<file path="config.mk">
export PLATFORM = ihp-sg13g2
export DESIGN_NAME = adpll_loop_ctrl
export DESIGN_NICKNAME = d
export VERILOG_FILES = /design/src/rtl/adpll_loop_ctrl.sv
export SDC_FILE = /design/constraint.sdc
export NUM_CORES = 1
export LEC_CHECK = 0
export BUFFER_PORTS_ARGS = -buffer_cell sg13g2_buf_2
export CORE_MARGIN = 20
export CORE_UTILIZATION = 50
export DETAILED_ROUTE_END_ITERATION = 12
export GPL_TIMING_DRIVEN = 0
export PLACE_DENSITY = 0.71
export SYNTH_ARGS = -nofsm -noshare
export SYNTH_HDL_FRONTEND = slang
export SYNTH_SLANG_ARGS = --single-unit
export TNS_END_PERCENT = 10
</file>
<file path="constraint.sdc">
create_clock -name phase_clk -period 2.2 [get_ports phase_clk]
set_input_delay 0.66 -clock phase_clk [delete_from_list [all_inputs] [get_ports phase_clk]]
set_output_delay 0.66 -clock phase_clk [all_outputs]
set_load 0.05 [all_outputs]
</file>
<file path="src/rtl/adpll_loop_ctrl.sv">
// ADPLL loop controller: turns PFD up/down decisions into a saturating DCO
// control word. A binary-search acquisition phase (ACQ) narrows the step on
// every reversal or null, then a slow +/-1 tracking phase (TRACK) filters
// the PFD output and watches for settled phase or loss of lock.
module adpll_loop_ctrl #(
  parameter int CODE_W      = 8,
  parameter int CODE_MAX    = 127,
  parameter int CODE_INIT   = 64,
  parameter int STEP_INIT   = 32,
  parameter int STEP_RELOCK = 4,
  parameter int TRACK_N     = 4,
  parameter int UNLOCK_N    = 12,
  parameter int NULL_N      = 4
) (
  input  logic              phase_clk,
  input  logic              reset,
  input  logic              p_up,
  input  logic              p_down,
  input  logic              relock_req,
  output logic [CODE_W-1:0] dco_code,
  output logic              freq_lock,
  output logic              phase_lock,
  output logic              lock_lost,
  output logic [1:0]        state
);

  localparam int STEP_W = CODE_W + 1;
  localparam int RUN_W  = $clog2(UNLOCK_N + 1);
  localparam int TRK_W  = $clog2(TRACK_N + 1);
  localparam int NUL_W  = $clog2(NULL_N + 1);

  localparam logic [STEP_W-1:0] MAX_X       = STEP_W'(CODE_MAX);
  localparam logic [STEP_W-1:0] STEP_ONE    = STEP_W'(1);
  localparam logic [STEP_W-1:0] STEP_INIT_X = STEP_W'(STEP_INIT);
  localparam logic [STEP_W-1:0] STEP_REL_X  = STEP_W'(STEP_RELOCK);
  localparam logic [RUN_W-1:0]  RUN_MAX     = RUN_W'(UNLOCK_N);
  localparam logic [TRK_W-1:0]  TRK_MAX     = TRK_W'(TRACK_N);
  localparam logic [NUL_W-1:0]  NUL_MAX     = NUL_W'(NULL_N);

  typedef enum logic [1:0] {ST_ACQ = 2'd0, ST_TRACK = 2'd1} state_t;
  typedef enum logic [1:0] {DIR_NONE = 2'd0, DIR_UP = 2'd1, DIR_DN = 2'd2} dir_t;

  state_t              r_state, w_stateNxt;
  logic [CODE_W-1:0]   r_code, w_codeNxt;
  logic [STEP_W-1:0]   r_step, w_stepNxt;
  dir_t                r_lastDir, w_lastDirNxt;
  dir_t                r_runDir, w_runDirNxt;
  logic [RUN_W-1:0]    r_runCnt, w_runCntNxt;
  logic [TRK_W-1:0]    r_trkCnt, w_trkCntNxt;
  logic [NUL_W-1:0]    r_nullCnt, w_nullCntNxt;
  logic                r_freqLock, w_freqLockNxt;
  logic                r_phaseLock, w_phaseLockNxt;
  logic                r_lockLost, w_lockLostNxt;

  logic                w_up, w_dn, w_null;
  dir_t                w_dir;
  logic                w_reversal, w_stepOne, w_acqExit, w_sameRun;
  logic                w_unlock, w_trkHit;
  logic [RUN_W-1:0]    w_runNext;
  logic [TRK_W-1:0]    w_trkNext;
  logic [STEP_W-1:0]   w_amt, w_sum;
  logic [CODE_W-1:0]   w_codeUp, w_codeDn, w_codeStep;

  // Input decode: both or neither PFD outputs count as a null decision.
  assign w_up   = p_up & ~p_down;
  assign w_dn   = p_down & ~p_up;
  assign w_null = ~(w_up | w_dn);
  assign w_dir  = w_up ? DIR_UP : (w_dn ? DIR_DN : DIR_NONE);

  // Acquisition decisions.
  assign w_reversal = (w_up && r_lastDir == DIR_DN) || (w_dn && r_lastDir == DIR_UP);
  assign w_stepOne  = (r_step == STEP_ONE);
  assign w_acqExit  = (r_state == ST_ACQ) && (w_null || w_reversal) && w_stepOne;

  // Tracking run bookkeeping; the unlock check wins over a +/-1 correction.
  assign w_sameRun = !w_null && (w_dir == r_runDir);
  assign w_runNext = w_null ? '0 : (w_sameRun ? RUN_W'(r_runCnt + 1'b1) : RUN_W'(1));
  assign w_trkNext = w_sameRun ? TRK_W'(r_trkCnt + 1'b1) : TRK_W'(1);
  assign w_unlock  = (r_state == ST_TRACK) && !w_null && (w_runNext == RUN_MAX);
  assign w_trkHit  = (r_state == ST_TRACK) && !w_null && !w_unlock && (w_trkNext == TRK_MAX);

  // Code arithmetic is one bit wider than the code and clamps to [0, CODE_MAX].
  assign w_amt      = (r_state == ST_TRACK) ? STEP_ONE :
                      (w_reversal ? (w_stepOne ? STEP_ONE : (r_step >> 1)) : r_step);
  assign w_sum      = {1'b0, r_code} + w_amt;
  assign w_codeUp   = (w_sum > MAX_X) ? CODE_W'(CODE_MAX) : w_sum[CODE_W-1:0];
  assign w_codeDn   = (w_amt > {1'b0, r_code}) ? '0 : CODE_W'({1'b0, r_code} - w_amt);
  assign w_codeStep = w_up ? w_codeUp : w_codeDn;

  // State register.
  always_ff @(posedge phase_clk or posedge reset) begin
    if (reset) r_state <= ST_ACQ;
    else       r_state <= w_stateNxt;
  end

  // Next-state logic: relock beats everything, then acquisition exit or unlock.
  always_comb begin
    w_stateNxt = r_state;
    if (relock_req)                             w_stateNxt = ST_ACQ;
    else if (r_state == ST_ACQ && w_acqExit)    w_stateNxt = ST_TRACK;
    else if (r_state == ST_TRACK && w_unlock)   w_stateNxt = ST_ACQ;
  end

  // Datapath next values: code, step, direction memory, counters and flags.
  always_comb begin
    w_codeNxt      = r_code;
    w_stepNxt      = r_step;
    w_lastDirNxt   = r_lastDir;
    w_runDirNxt    = r_runDir;
    w_runCntNxt    = r_runCnt;
    w_trkCntNxt    = r_trkCnt;
    w_nullCntNxt   = r_nullCnt;
    w_freqLockNxt  = r_freqLock;
    w_phaseLockNxt = r_phaseLock;
    w_lockLostNxt  = 1'b0;
    if (relock_req) begin
      w_stepNxt      = STEP_INIT_X;
      w_lastDirNxt   = DIR_NONE;
      w_runDirNxt    = DIR_NONE;
      w_runCntNxt    = '0;
      w_trkCntNxt    = '0;
      w_nullCntNxt   = '0;
      w_freqLockNxt  = 1'b0;
      w_phaseLockNxt = 1'b0;
    end else if (r_state == ST_ACQ) begin
      if (!w_null) begin
        w_codeNxt    = w_codeStep;
        w_lastDirNxt = w_dir;
        if (w_reversal && !w_stepOne) w_stepNxt = r_step >> 1;
      end else if (!w_stepOne) begin
        w_stepNxt = r_step >> 1;
      end
      if (w_acqExit) begin
        w_freqLockNxt  = 1'b1;
        w_phaseLockNxt = 1'b0;
        w_runDirNxt    = DIR_NONE;
        w_runCntNxt    = '0;
        w_trkCntNxt    = '0;
        w_nullCntNxt   = '0;
      end
    end else begin
      if (w_null) begin
        w_runDirNxt  = DIR_NONE;
        w_runCntNxt  = '0;
        w_trkCntNxt  = '0;
        w_nullCntNxt = (r_nullCnt == NUL_MAX) ? r_nullCnt : NUL_W'(r_nullCnt + 1'b1);
        if (w_nullCntNxt == NUL_MAX) w_phaseLockNxt = 1'b1;
      end else begin
        w_nullCntNxt   = '0;
        w_phaseLockNxt = 1'b0;
        if (w_unlock) begin
          w_stepNxt     = STEP_REL_X;
          w_lastDirNxt  = DIR_NONE;
          w_runDirNxt   = DIR_NONE;
          w_runCntNxt   = '0;
          w_trkCntNxt   = '0;
          w_freqLockNxt = 1'b0;
          w_lockLostNxt = 1'b1;
        end else begin
          w_runDirNxt = w_dir;
          w_runCntNxt = w_runNext;
          w_trkCntNxt = w_trkHit ? '0 : w_trkNext;
          if (w_trkHit) w_codeNxt = w_codeStep;
        end
      end
    end
  end

  // Datapath registers with asynchronous reset to the power-up operating point.
  always_ff @(posedge phase_clk or posedge reset) begin
    if (reset) begin
      r_code      <= CODE_W'(CODE_INIT);
      r_step      <= STEP_INIT_X;
      r_lastDir   <= DIR_NONE;
      r_runDir    <= DIR_NONE;
      r_runCnt    <= '0;
      r_trkCnt    <= '0;
      r_nullCnt   <= '0;
      r_freqLock  <= 1'b0;
      r_phaseLock <= 1'b0;
      r_lockLost  <= 1'b0;
    end else begin
      r_code      <= w_codeNxt;
      r_step      <= w_stepNxt;
      r_lastDir   <= w_lastDirNxt;
      r_runDir    <= w_runDirNxt;
      r_runCnt    <= w_runCntNxt;
      r_trkCnt    <= w_trkCntNxt;
      r_nullCnt   <= w_nullCntNxt;
      r_freqLock  <= w_freqLockNxt;
      r_phaseLock <= w_phaseLockNxt;
      r_lockLost  <= w_lockLostNxt;
    end
  end

  // Outputs come straight from registers.
  always_comb begin
    dco_code   = r_code;
    freq_lock  = r_freqLock;
    phase_lock = r_phaseLock;
    lock_lost  = r_lockLost;
    state      = r_state;
  end

endmodule

</file>
# [Word level (Yosys, flattened, before mapping)]
# Cells that the tools add are included.
[totals] output_inout_bits=13 register_bits=36
[classes] n_eq_ne=13 magnitude_cmp=2 n_mux=65 bitwise_logic=7 addsub=5 n_reduce_logical=28
[op_table] cell="2-to-1 mux 9 bit" count=9
[op_table] cell="2-to-1 mux 8 bit" count=9
[op_table] cell="2-to-1 mux 3 bit" count=11
[op_table] cell="2-to-1 mux 2 bit" count=15
[op_table] cell="2-to-1 mux 4 bit" count=7
[op_table] cell="2-to-1 mux 1 bit" count=14
[op_table] cell="logical AND 1 bit" count=12
[op_table] cell="adder 8 x 9 -> 9 bit" count=1
[op_table] cell="== test 3 bit (second input constant)" count=3
[op_table] cell="== test 9 x 1 -> 1 bit (second input constant)" count=1
[op_table] cell="greater-than comparator 9 x 7 -> 1 bit (second input constant)" count=1
[op_table] cell="greater-than comparator 9 x 8 -> 1 bit" count=1
[op_table] cell="nonzero test 3 bit" count=3
[op_table] cell="AND reduction 4 bit" count=2
[op_table] cell="subtractor 8 bit" count=1
[op_table] cell="adder 3 x 1 -> 3 bit (second input constant)" count=2
[op_table] cell="adder 4 x 1 -> 4 bit (second input constant)" count=1
[op_table] cell="== test 2 x 1 -> 1 bit (second input constant)" count=2
[op_table] cell="== test 4 bit (second input constant)" count=1
[op_table] cell="inequality test 4 x 3 -> 1 bit (second input constant)" count=1
[op_table] cell="inverter 1 bit" count=4
[op_table] cell="AND reduction 2 bit" count=2
[op_table] cell="nonzero test 2 bit" count=2
[op_table] cell="nonzero test 4 bit" count=1
[op_table] cell="11 further kinds" count=14

# [Logic depth before layout (Yosys ltp)]
# Gate-level depths: netlist of the first run.
[logic_depth] word_depth=18 mapped_depth=12 mapped_depth_nobuf=10

# [Worst setup path after synthesis of the first run]
# OpenSTA, ideal clock, no wires.
[synth_path] kind="input to register" from="input port p_up" to="register r_code[0], in the netlist dco_code[0]" slack_ns=-0.089 cell_stages=12 arrival_ns=2.151 path_buffers=2 required_time_ns=2.062 path_cell_list="nor2b_2 a22oi_1 buf_4 buf_8 a21o_1 a221oi_1 o21ai_1 a22oi_1 nand3_1 o21ai_1 a21oi_1 a221oi_1"
[synth_via] elab_chain_len=15
[synth_lines] item="start: declaration" line_no="17" rtl="input logic p_up,"
[synth_lines] item="branches (longest 15 deep; another with adder 8 x 9 -> 9 bit)"
[synth_lines] item="end signal: assignment" line_no="172" rtl="r_code <= CODE_W'(CODE_INIT);"
[synth_lines] item="end signal: assignment" line_no="183" rtl="r_code <= w_codeNxt;"
[synth_lines] item="end: declaration" line_no="44" rtl="logic [CODE_W-1:0] r_code, w_codeNxt;"
# Several ways; the timed one is not identified. The select of a mux whose other input is x is not followed.
# A chain may end at the register's enable or synchronous reset.

# [Worst setup path after layout of the first run]
[layout_path] from="input port p_up" to="register r_code[6], in the netlist dco_code[6]"
# The elaborated chain is that of the path after synthesis.

==> metrics.yaml, run 1 <==
status: "finished, violations left"
grt_max_degree: 9
netlist-cell-type-count: 38
slew_headroom: 0.8866
drv_cap: 0
globalRouteOverflowTotal: 0
dieArea_sq_um: 18360
synth_comb_area_leader: "simple AND/OR/NAND/NOR gates"
cts-htree-levels: 3
ys_seq_area_frac: 0.3437
startpoint_type: "primary input"
yosys.area_share.simple: 0.3031
hold_viol_final: 0
wl_metal3_mm: 4.176
fin_hold_ws_ps: 278.4
pre_cts_ws_ps: -788.3
crit_fanout: 7
final.setup_skew_ps: 16.41
ir_drop_mv: 4.532
vias: 2689
fp.dieH_microns: 135.5
avgSynthCellArea_sq_um: 13.30
cts-root-buf: "buf_4"
synthesis.nets: 348
drc: 0
drt_wl_total_mm: 9.553
syn_area_sq_um: 4561
hpwl_mm: 7.069
violations: "negative setup slack"
wl_metal4_microns: 523
fin_nets: 427
synth-seq-cells: 32
rsz0062_at_grt: "yes"
multi_input_area_sq_um: 2689
core_region_area_sq_um: 8622
final_layout_size_suffix_gt1_frac: 0.1452
slew_violations: 0
muxShareOfSynthArea: 0.03342
synth_warnings: 1
synth.most_common_cell: "nand2_1"
antenna_found_initial: 0
period_minus_slack_ps: 2271
taps: 0
finalCritPeriodShare: 1.032
critPathKind: "primary input to flop"
drt_pass1_iterations: 4
cts_buffers: 9
critical_path_required_ps: 2300
vias_per_cell: 6.402
track_usage: 0.07491
fp.dieW_microns: 135.5
cts_tree: "built"
detail-route-antenna-nets: 0
tightest_slew_ps: 284.3
p_per_area_nw_per_um2: 325.9
dp.cells: 381
cts_buffer_depth: 2
io_pins: 18
netlist.area_leader.share: 0.3437
setup_violations: 5
yosys-top-cells-count: "42 x nand2_1, 38 x o21ai_1, 34 x nor2_1"
initial_utilization: 0.5290
seq_area_sq_um: 1568
utilization: 0.6275
drtIter0Drc: 167
gp_congestion: 0.4774
holdCritPathClass: "flop to flop"
p_leak_nw: 233.2
diodes: 0
crit_arrival_ps: 2370
fillers: 449
synthFlopType: "dfrbpq_1"
grt_pass1_vias: 2714
wl_per_cell_microns: 22.75
clkSinkCount: 32
yosysTopAreaCell: "dfrbpq_1"
rows: 24
syn_to_final_growth_pct: 18.62
yosys.area_share.xor_xnor: 0.04137
drv_fanout: 0
synthCells: 343
finalWorstSetupSlack_ps: -71.35
yosys-top-cells-area: "dfrbpq_1 34%, o21ai_1 7.6%, nand2_1 6.7%"
fmax_ghz: 0.4403
clk_pin_slew_ps: 40
wl_metal2_mm: 4.853
stdcell_count: 420
clk_latency_ps: 240
grt_pass1_wl_mm: 15.70
portBuffers: 16
synth-compound-area-share: 0.2060
end_kind: "flop"
worst paths after layout:
check,start,endpoint,slack (ps),cells after the start
max,p_up,dco_code[6]$_DFFE_PP1P_,-70,16
min,r_trkCnt[2]$_DFFE_PP0P_,r_trkCnt[2]$_DFFE_PP0P_,280,2
max reg2reg,r_lastDir[0]$_DFFE_PP0P_,dco_code[6]$_DFFE_PP1P_,210,15
min reg2reg,r_trkCnt[2]$_DFFE_PP0P_,r_trkCnt[2]$_DFFE_PP0P_,280,2
max in group asynchronous,reset,state[0]$_DFFE_PP0P_,850,5
min in group asynchronous,reset,dco_code[3]$_DFFE_PP0P_,790,3
placed cells by master, fill, tap and decap left out, types with 3 or more instances in the layout:
cell      instances
o21ai_1          38
inv_1            26
xnor2_1           9
nor2b_1           4
nor2_2            3
dfrbpq_1         32
and3_1            3
a21o_1            6
nand4_1          11
or3_1             4
nand2_1          41
mux2_1            4
nand3_1          11
and2_1            3
buf_2            22
nor4_1            3
buf_8             4
nor3_1           16
or2_1             3
xor2_1            4
buf_1            48
a22oi_1          11
a221oi_1          8
nand2b_1          6
a21oi_1          28
nor2_1           33
buf_4            11
mux2_2            4
buf_16            4
power by group:
| part | internal, mW | switching [mW] | total [mW] |
|---|---|---|---|
| Combinational | 0.229 | 0.348 | 0.577 |
| Sequential | 0.846 | 0.0438 | 0.890 |
| Clock | 0.149 | 0.147 | 0.297 |
| Total | 1.22 | 0.539 | 1.76 |
area by class of cell:
cell class	count	area share
plain buffers	13	0.03622
clock buffers	9	0.02414
inverters	27	0.02750
multi-input cells	270	0.4970
flip-flops and latches	32	0.2897
tie cells	1	0.001341
repair buffers	68	0.1241
state kept, by name, summed over array words and instances (netlist names), 2 cells and up:
register   count
r_runDir       2
dco_code       8
r_runCnt       4
r_nullCnt      3
r_step         6
r_trkCnt       3
r_lastDir      2
metal layers:
metal,vias to the layer above,GRT usage,part of all wire
Metal1,1389,-,-
Metal2,1202,0.1872,0.51
Metal3,98,0.1192,0.44
Metal4,0,0.001562,0.055
Metal5,-,0,0
cell families (layout without fill, tap and decap cells):
group                  after synthesis  after routing
AO/OA/AOI/OAI                       93             93
XOR/XNOR                            13             13
buffers and inverters               40            117
flip-flops                          32             32
multiplexers                         8              8
other                                1              1
AND/OR/NAND/NOR                    156            156
critical path: stages:
cell	delay (ps)
buf_16	50
nor2b_2	100
a22oi_1	120
buf_4	110
buf_8	80
buf_16	70
buf_16	70
a21o_1	110
a221oi_1	140
o21ai_1	90
a22oi_1	150
nand3_1	140
o21ai_1	160
buf_2	130
a21o_1	100
a22oi_1	60
repair_timing:
action,CTS,global route
pin swaps,12,15
resized for setup,18,7
setup endpoints to repair,20,11
setup buffers,25,7
hold buffers,0,0
metrics by stage:
stage               area [sq um]  power [mW]  TNS [ps]
global placement            4707       1.399     -6098
detailed placement          4866       1.430    -10350
floorplan                   4561       1.290    -244.1
finish                      5411       1.763    -187.4
global route                5411       1.849    -864.7
CTS                         5342       1.756    -2.146
Note: power is estimated with default switching activity, not from simulation.
==> inputs of run 2 (changes only) <==
Settings changed: BUFFER_PORTS_ARGS -buffer_cell sg13g2_buf_2 to not set, CORE_ASPECT_RATIO set to 0.6, DONT_BUFFER_PORTS set to 1, PLACE_DENSITY 0.71 to 0.69.
==> metrics.yaml, run 2 (synthesis results as in run 1) <==
period_minus_slack_ps: 2263  # -7.872 ps
wl_per_cell_microns: 27.10  # +19%
p_per_area_nw_per_um2: 340.5  # +4.5%
drc: 0  # unchanged
cts_tree: "built"
grt_pass1_wl_mm: 16.62  # +5.9%
fmax_ghz: 0.4418  # +0.35%
drv_fanout: 0  # unchanged
diodes: 0  # unchanged
critPathKind: "primary input to flop"
vias_per_cell: 6.776  # +5.8%
cts_buffer_depth: 2  # unchanged
tns_ps: -184.9  # +2.525 ps
end_kind: "flop"
final_cell_mix: "40 x nand2_1, 38 x o21ai_1, 36 x buf_1"
min_path_cells: 2  # unchanged
gp_congestion: 0.4867  # +1.9%
hpwl_mm: 7.862  # +11%
cts-htree-levels: 3  # unchanged
track_usage: 0.07978  # +0.004864
rows: 18  # -25%
tightest_slew_ps: 393.3  # +109.0 ps
critical_path_required_ps: 2300  # about the same
finalWorstSetupSlack_ps: -63.48  # +7.872 ps
crit_arrival_ps: 2370  # about the same
violations: "negative setup slack"
antenna_found_initial: 0  # unchanged
hold_end: "r_trkCnt[2]$_DFFE_PP0P_"
fp.dieH_microns: 114.0  # -16%
io_pins: 18  # unchanged
slew_headroom: 0.8431  # -0.04347
reg2reg_depth: 13  # -2
vias: 2656  # -1.2%
largest_reg_flops: 8  # unchanged
drt_pass1_iterations: 4  # unchanged
ir_drop_mv: 4.146  # -8.5%
holdBufCountCts: 0  # unchanged
holdCritPathClass: "flop to flop"
grt_max_degree: 10  # +1
initial_utilization: 0.5456  # +0.01653
crit_fanout: 8  # +1
fin_nets: 399  # -6.6%
clk_pin_slew_ps: 40  # about the same
core_region_area_sq_um: 8361  # -3.0%
clk_latency_ps: 230  # about the same
final.setup_skew_ps: 9.395  # -7.013 ps
seq_area_sq_um: 1569  # +0.12%
slew_violations: 0  # unchanged
dieArea_sq_um: 18610  # +1.4%
syn_to_final_growth_pct: 12.57
final_common_cell: "nand2_1"
reg2reg_to: "dco_code[1]$_DFFE_PP0P_"
finalCritPeriodShare: 1.029  # -0.003578
final_layout_size_suffix_gt1_frac: 0.1199  # -0.02534
placed_cell_area_sq_um: 4714  # -3.1%
hold_viol_final: 0  # unchanged
drv_cap: 0  # unchanged
worstHoldStart: "r_trkCnt[2]$_DFFE_PP0P_"
drtIter0Drc: 197  # +18%
stdcell_area_sq_um: 5135  # -5.1%
r2r_slack_ps: 60  # -150 ps
rsz0062_at_grt: "yes"
fillers: 462  # +2.9%
cts_buffers: 9  # unchanged
status: "finished, violations left"
startpoint_type: "primary input"
portBuffers: 0  # -16
taps: 0  # unchanged
setup_violations: 4  # -1
cts-root-buf: "buf_4"
drt_wl_total_mm: 10.63  # +11%
fp.dieW_microns: 163.3  # +21%
clkSinkCount: 32  # unchanged
globalRouteOverflowTotal: 0  # unchanged
worst_r2r_startpoint: "state[0]$_DFFE_PP0P_"
p_leak_nw: 225.6  # -3.2%
grt_pass1_vias: 2629  # -3.1%
detail-route-antenna-nets: 0  # unchanged
multi_input_area_sq_um: 2693  # +0.13%
run 2: metrics by stage:
stage | hold WS [ps] | worst slack, ps | instances | util | total power, mW
after floorplan | 253.3 | -72.42 | 343 | - | 1.290
after CTS | 279.8 | 2.496 | 386 | 0.5992 | 1.722
after detailed placement | 269.0 | -831.2 | 364 | 0.5638 | 1.412
after global placement | 266.4 | -522.2 | 343 | 0.5456 | 1.384
final | 279.0 | -63.48 | 392 | 0.6141 | 1.749
after global routing | 287.6 | -132.6 | 392 | 0.6141 | 1.823
run 2: metal layers:
metal,global-route usage,vias up,wire length (microns)
Metal1,-,1324,-
Metal2,0.1706,1241,4510
Metal3,0.1486,89,5575
Metal4,0.0002538,2,471
Metal5,0.001719,-,68
run 2: where the power goes:
| group | internal (mW) | switching (mW) | total, mW |
|---|---|---|---|
| clock | 0.149 | 0.142 | 0.291 |
| combinational | 0.199 | 0.289 | 0.488 |
| sequential | 0.846 | 0.123 | 0.969 |
| total | 1.19 | 0.554 | 1.75 |
run 2: worst max-delay path by stage:
stage / end / cells past startpoint / startpoint
6_report: dco_code[3]$_DFFE_PP0P_ / 16 / p_up
5_1_grt: dco_code[6]$_DFFE_PP1P_ / 15 / p_up
4_1_cts: dco_code[6]$_DFFE_PP1P_ / 15 / p_up
3_5_place_dp: dco_code[0]$_DFFE_PP0P_ / 15 / p_down
3_3_place_gp: dco_code[2]$_DFFE_PP0P_ / 11 / p_up
2_1_floorplan: dco_code[0]$_DFFE_PP0P_ / 12 / p_up
run 2: layout make-up:
cell class	instances	share of cell area
plain buffers	13	0.03816
clock buffers	9	0.02544
inverters	27	0.02933
multi-input cells	270	0.5244
flip-flops and latches	32	0.3057
tie cells	1	0.001413
repair buffers	40	0.07562
run 2: critical path: stages:
cell	delay, ps
nor2b_2	90
a22oi_1	100
buf_4	110
buf_16	80
buf_16	70
buf_16	70
a21o_1	110
a221oi_1	160
o21ai_1	90
a22oi_1	140
nand3_1	170
buf_1	120
o21ai_1	100
buf_2	120
nand4_1	110
nand4_1	60
run 2: repair_timing:
item | 4_1_cts | 5_1_grt
resized for setup | 14 | 11
pin swaps | 12 | 16
endpoints found under the setup margin | 20 | 11
setup buffers | 13 | 7
==> inputs of run 3 (changes only) <==
Settings changed: CAP_MARGIN set to 20, PLACE_DENSITY 0.69 to 0.68, TNS_END_PERCENT 10 to not set.
==> metrics.yaml, run 3 (synthesis results as in run 1) <==
detail-route-antenna-nets: 0  # unchanged
drv_fanout: 0  # unchanged
min_path_cells: 2  # unchanged
hold_viol_final: 0  # unchanged
critical_path_required_ps: 2250  # -50 ps
startpoint_type: "primary input"
syn_to_final_growth_pct: 16.91
grt_use_metal4: 0.001269  # +0.001015
end_kind: "flop"
io_pins: 18  # unchanged
drtIter0Drc: 168  # -15%
final_cell_mix: "57 x buf_1, 40 x nand2_1, 38 x o21ai_1"
fp.dieH_microns: 114.0  # unchanged
vias_per_cell: 6.725  # -0.75%
portBuffers: 0  # unchanged
initial_utilization: 0.5456  # unchanged
dieArea_sq_um: 18610  # unchanged
pre_cts_ws_ps: -1084  # -253.1 ps
rows: 18  # unchanged
gp_congestion: 0.4858  # -0.18%
r2r_slack_ps: -70  # -130 ps
core_region_area_sq_um: 8361  # unchanged
grt_pass1_wl_mm: 17.00  # +2.3%
wl_metal2_mm: 4.514  # about the same
p_per_area_nw_per_um2: 330.0  # -3.1%
startpoint: "p_up"
clk_latency_ps: 220  # about the same
taps: 0  # unchanged
multi_input_area_sq_um: 2702  # +0.34%
slew_violations: 0  # unchanged
cts-htree-levels: 3  # unchanged
fin_nets: 421  # +5.5%
fillers: 458  # -0.87%
final_common_cell: "buf_1"
status: "finished, violations left"
drv_cap: 0  # unchanged
ir_drop_mv: 4.900  # +18%
globalRouteOverflowTotal: 0  # unchanged
tns_ps: -1299  # -1114 ps
antenna_found_initial: 0  # unchanged
holdCritPathClass: "flop to flop"
fmax_ghz: 0.4081  # -7.6%
top_usage_layer: "Metal2"
finalWorstSetupSlack_ps: -250.2  # -186.7 ps
reg2reg_to: "dco_code[0]$_DFFE_PP0P_"
power_mw: 1.760  # +0.65%
grt_max_degree: 10  # unchanged
seq_area_sq_um: 1569  # unchanged
reg2reg_depth: 13  # unchanged
vias: 2784  # +4.8%
cts-root-buf: "buf_4"
utilization: 0.6378  # +0.02366
critPathKind: "primary input to flop"
final.setup_skew_ps: 7.748  # -1.647 ps
largest_reg_flops: 8  # unchanged
wl_metal3_mm: 5.621  # +0.83%
clk_pin_slew_ps: 40  # about the same
wl_metal4_microns: 523  # +11%
crit_arrival_ps: 2500  # +130 ps
setup_violations: 8  # +4
drt_pass1_iterations: 4  # unchanged
cts_buffers: 9  # unchanged
holdBufCountCts: 0  # unchanged
crit_fanout: 6  # -2
hpwl_mm: 7.702  # -2.0%
wl_per_cell_microns: 25.92  # -4.4%
use_metal2: 0.1695  # -0.001015
fp.dieW_microns: 163.3  # unchanged
use_metal3: 0.1535  # +0.004908
rsz0062_at_grt: "yes"
tightest_slew_ps: 369.4  # -23.88 ps
violations: "negative setup slack"
period_minus_slack_ps: 2450  # +186.7 ps
cts_buffer_depth: 2  # unchanged
drc: 0  # unchanged
cts_tree: "built"
finalCritPeriodShare: 1.114  # +0.08488
worst_r2r_startpoint: "state[0]$_DFFE_PP0P_"
p_leak_nw: 215.4  # -4.5%
final_layout_size_suffix_gt1_frac: 0.1184  # -0.001540
hold_end: "r_trkCnt[2]$_DFFE_PP0P_"
clkSinkCount: 32  # unchanged
track_usage: 0.08070  # +0.0009232
diodes: 0  # unchanged
worstHoldStart: "r_trkCnt[2]$_DFFE_PP0P_"
drt_wl_total_mm: 10.73  # +1.0%
grt_pass1_vias: 2768  # +5.3%
slew_headroom: 0.8527  # +0.009523
run 3: cell types whose count changed in the layout (fill, tap and decap cells not counted):
| cell | before | now |
|---|---|---|
| nor3_2 | 2 | 3 |
| inv_1 | 25 | 26 |
| and2_2 | 0 | 1 |
| and2_1 | 5 | 4 |
| buf_1 | 36 | 57 |
| buf_2 | 8 | 7 |
| buf_8 | 3 | 5 |
| nor3_1 | 16 | 15 |
| inv_2 | 2 | 1 |
run 3: worst max-delay path by stage:
stage	to	depth (start not counted)
2_1_floorplan	dco_code[0]$_DFFE_PP0P_	12
3_3_place_gp	dco_code[0]$_DFFE_PP0P_	11
3_5_place_dp	dco_code[0]$_DFFE_PP0P_	16
4_1_cts	dco_code[0]$_DFFE_PP0P_	15
5_1_grt	dco_code[0]$_DFFE_PP0P_	12
6_report	dco_code[0]$_DFFE_PP0P_	12
run 3: final cells by class:
| cell class | count | area share |
|---|---|---|
| buffer | 13 | 0.03675 |
| clock buffer | 9 | 0.02450 |
| inverter | 27 | 0.02790 |
| multi-input combinational | 270 | 0.5066 |
| sequential | 32 | 0.2943 |
| tie | 1 | 0.001361 |
| timing repair buffer | 62 | 0.1085 |
run 3: critical path, cell delays in order:
cell and delay (ps):
nor2b_2 80, buf_8 80, a22oi_1 130, buf_2 150, mux2_2 190, a21o_1 140
a221oi_1 270, or3_1 170, nand3_1 130, o21ai_1 150, a21oi_1 110, a221oi_1 230
run 3: per-stage QoR:
step / cells / hold slack (ps) / instance area [sq um]
finish: 414 / 276.6 / 5333
global route: 414 / 290.7 / 5333
CTS: 416 / 278.1 / 5340
detailed placement: 364 / 266.8 / 4714
global placement: 343 / 265.6 / 4561
floorplan: 343 / 253.3 / 4561
run 3: per-layer routing:
metal / up-vias / part of all wire
Metal5: - / 0.0067
Metal4: 8 / 0.049
Metal3: 119 / 0.52
Metal2: 1282 / 0.42
Metal1: 1375 / -
run 3: repair_timing:
action	CTS	global route
setup buffers	47	2
pin swaps	25	9
gates resized for setup	25	3
endpoints found under the setup margin	24	16
run 3: where the power goes:
group | internal, mW | switching [mW]
Combinational | 0.209 | 0.297
Sequential | 0.846 | 0.119
Clock | 0.149 | 0.140
Total | 1.20 | 0.555
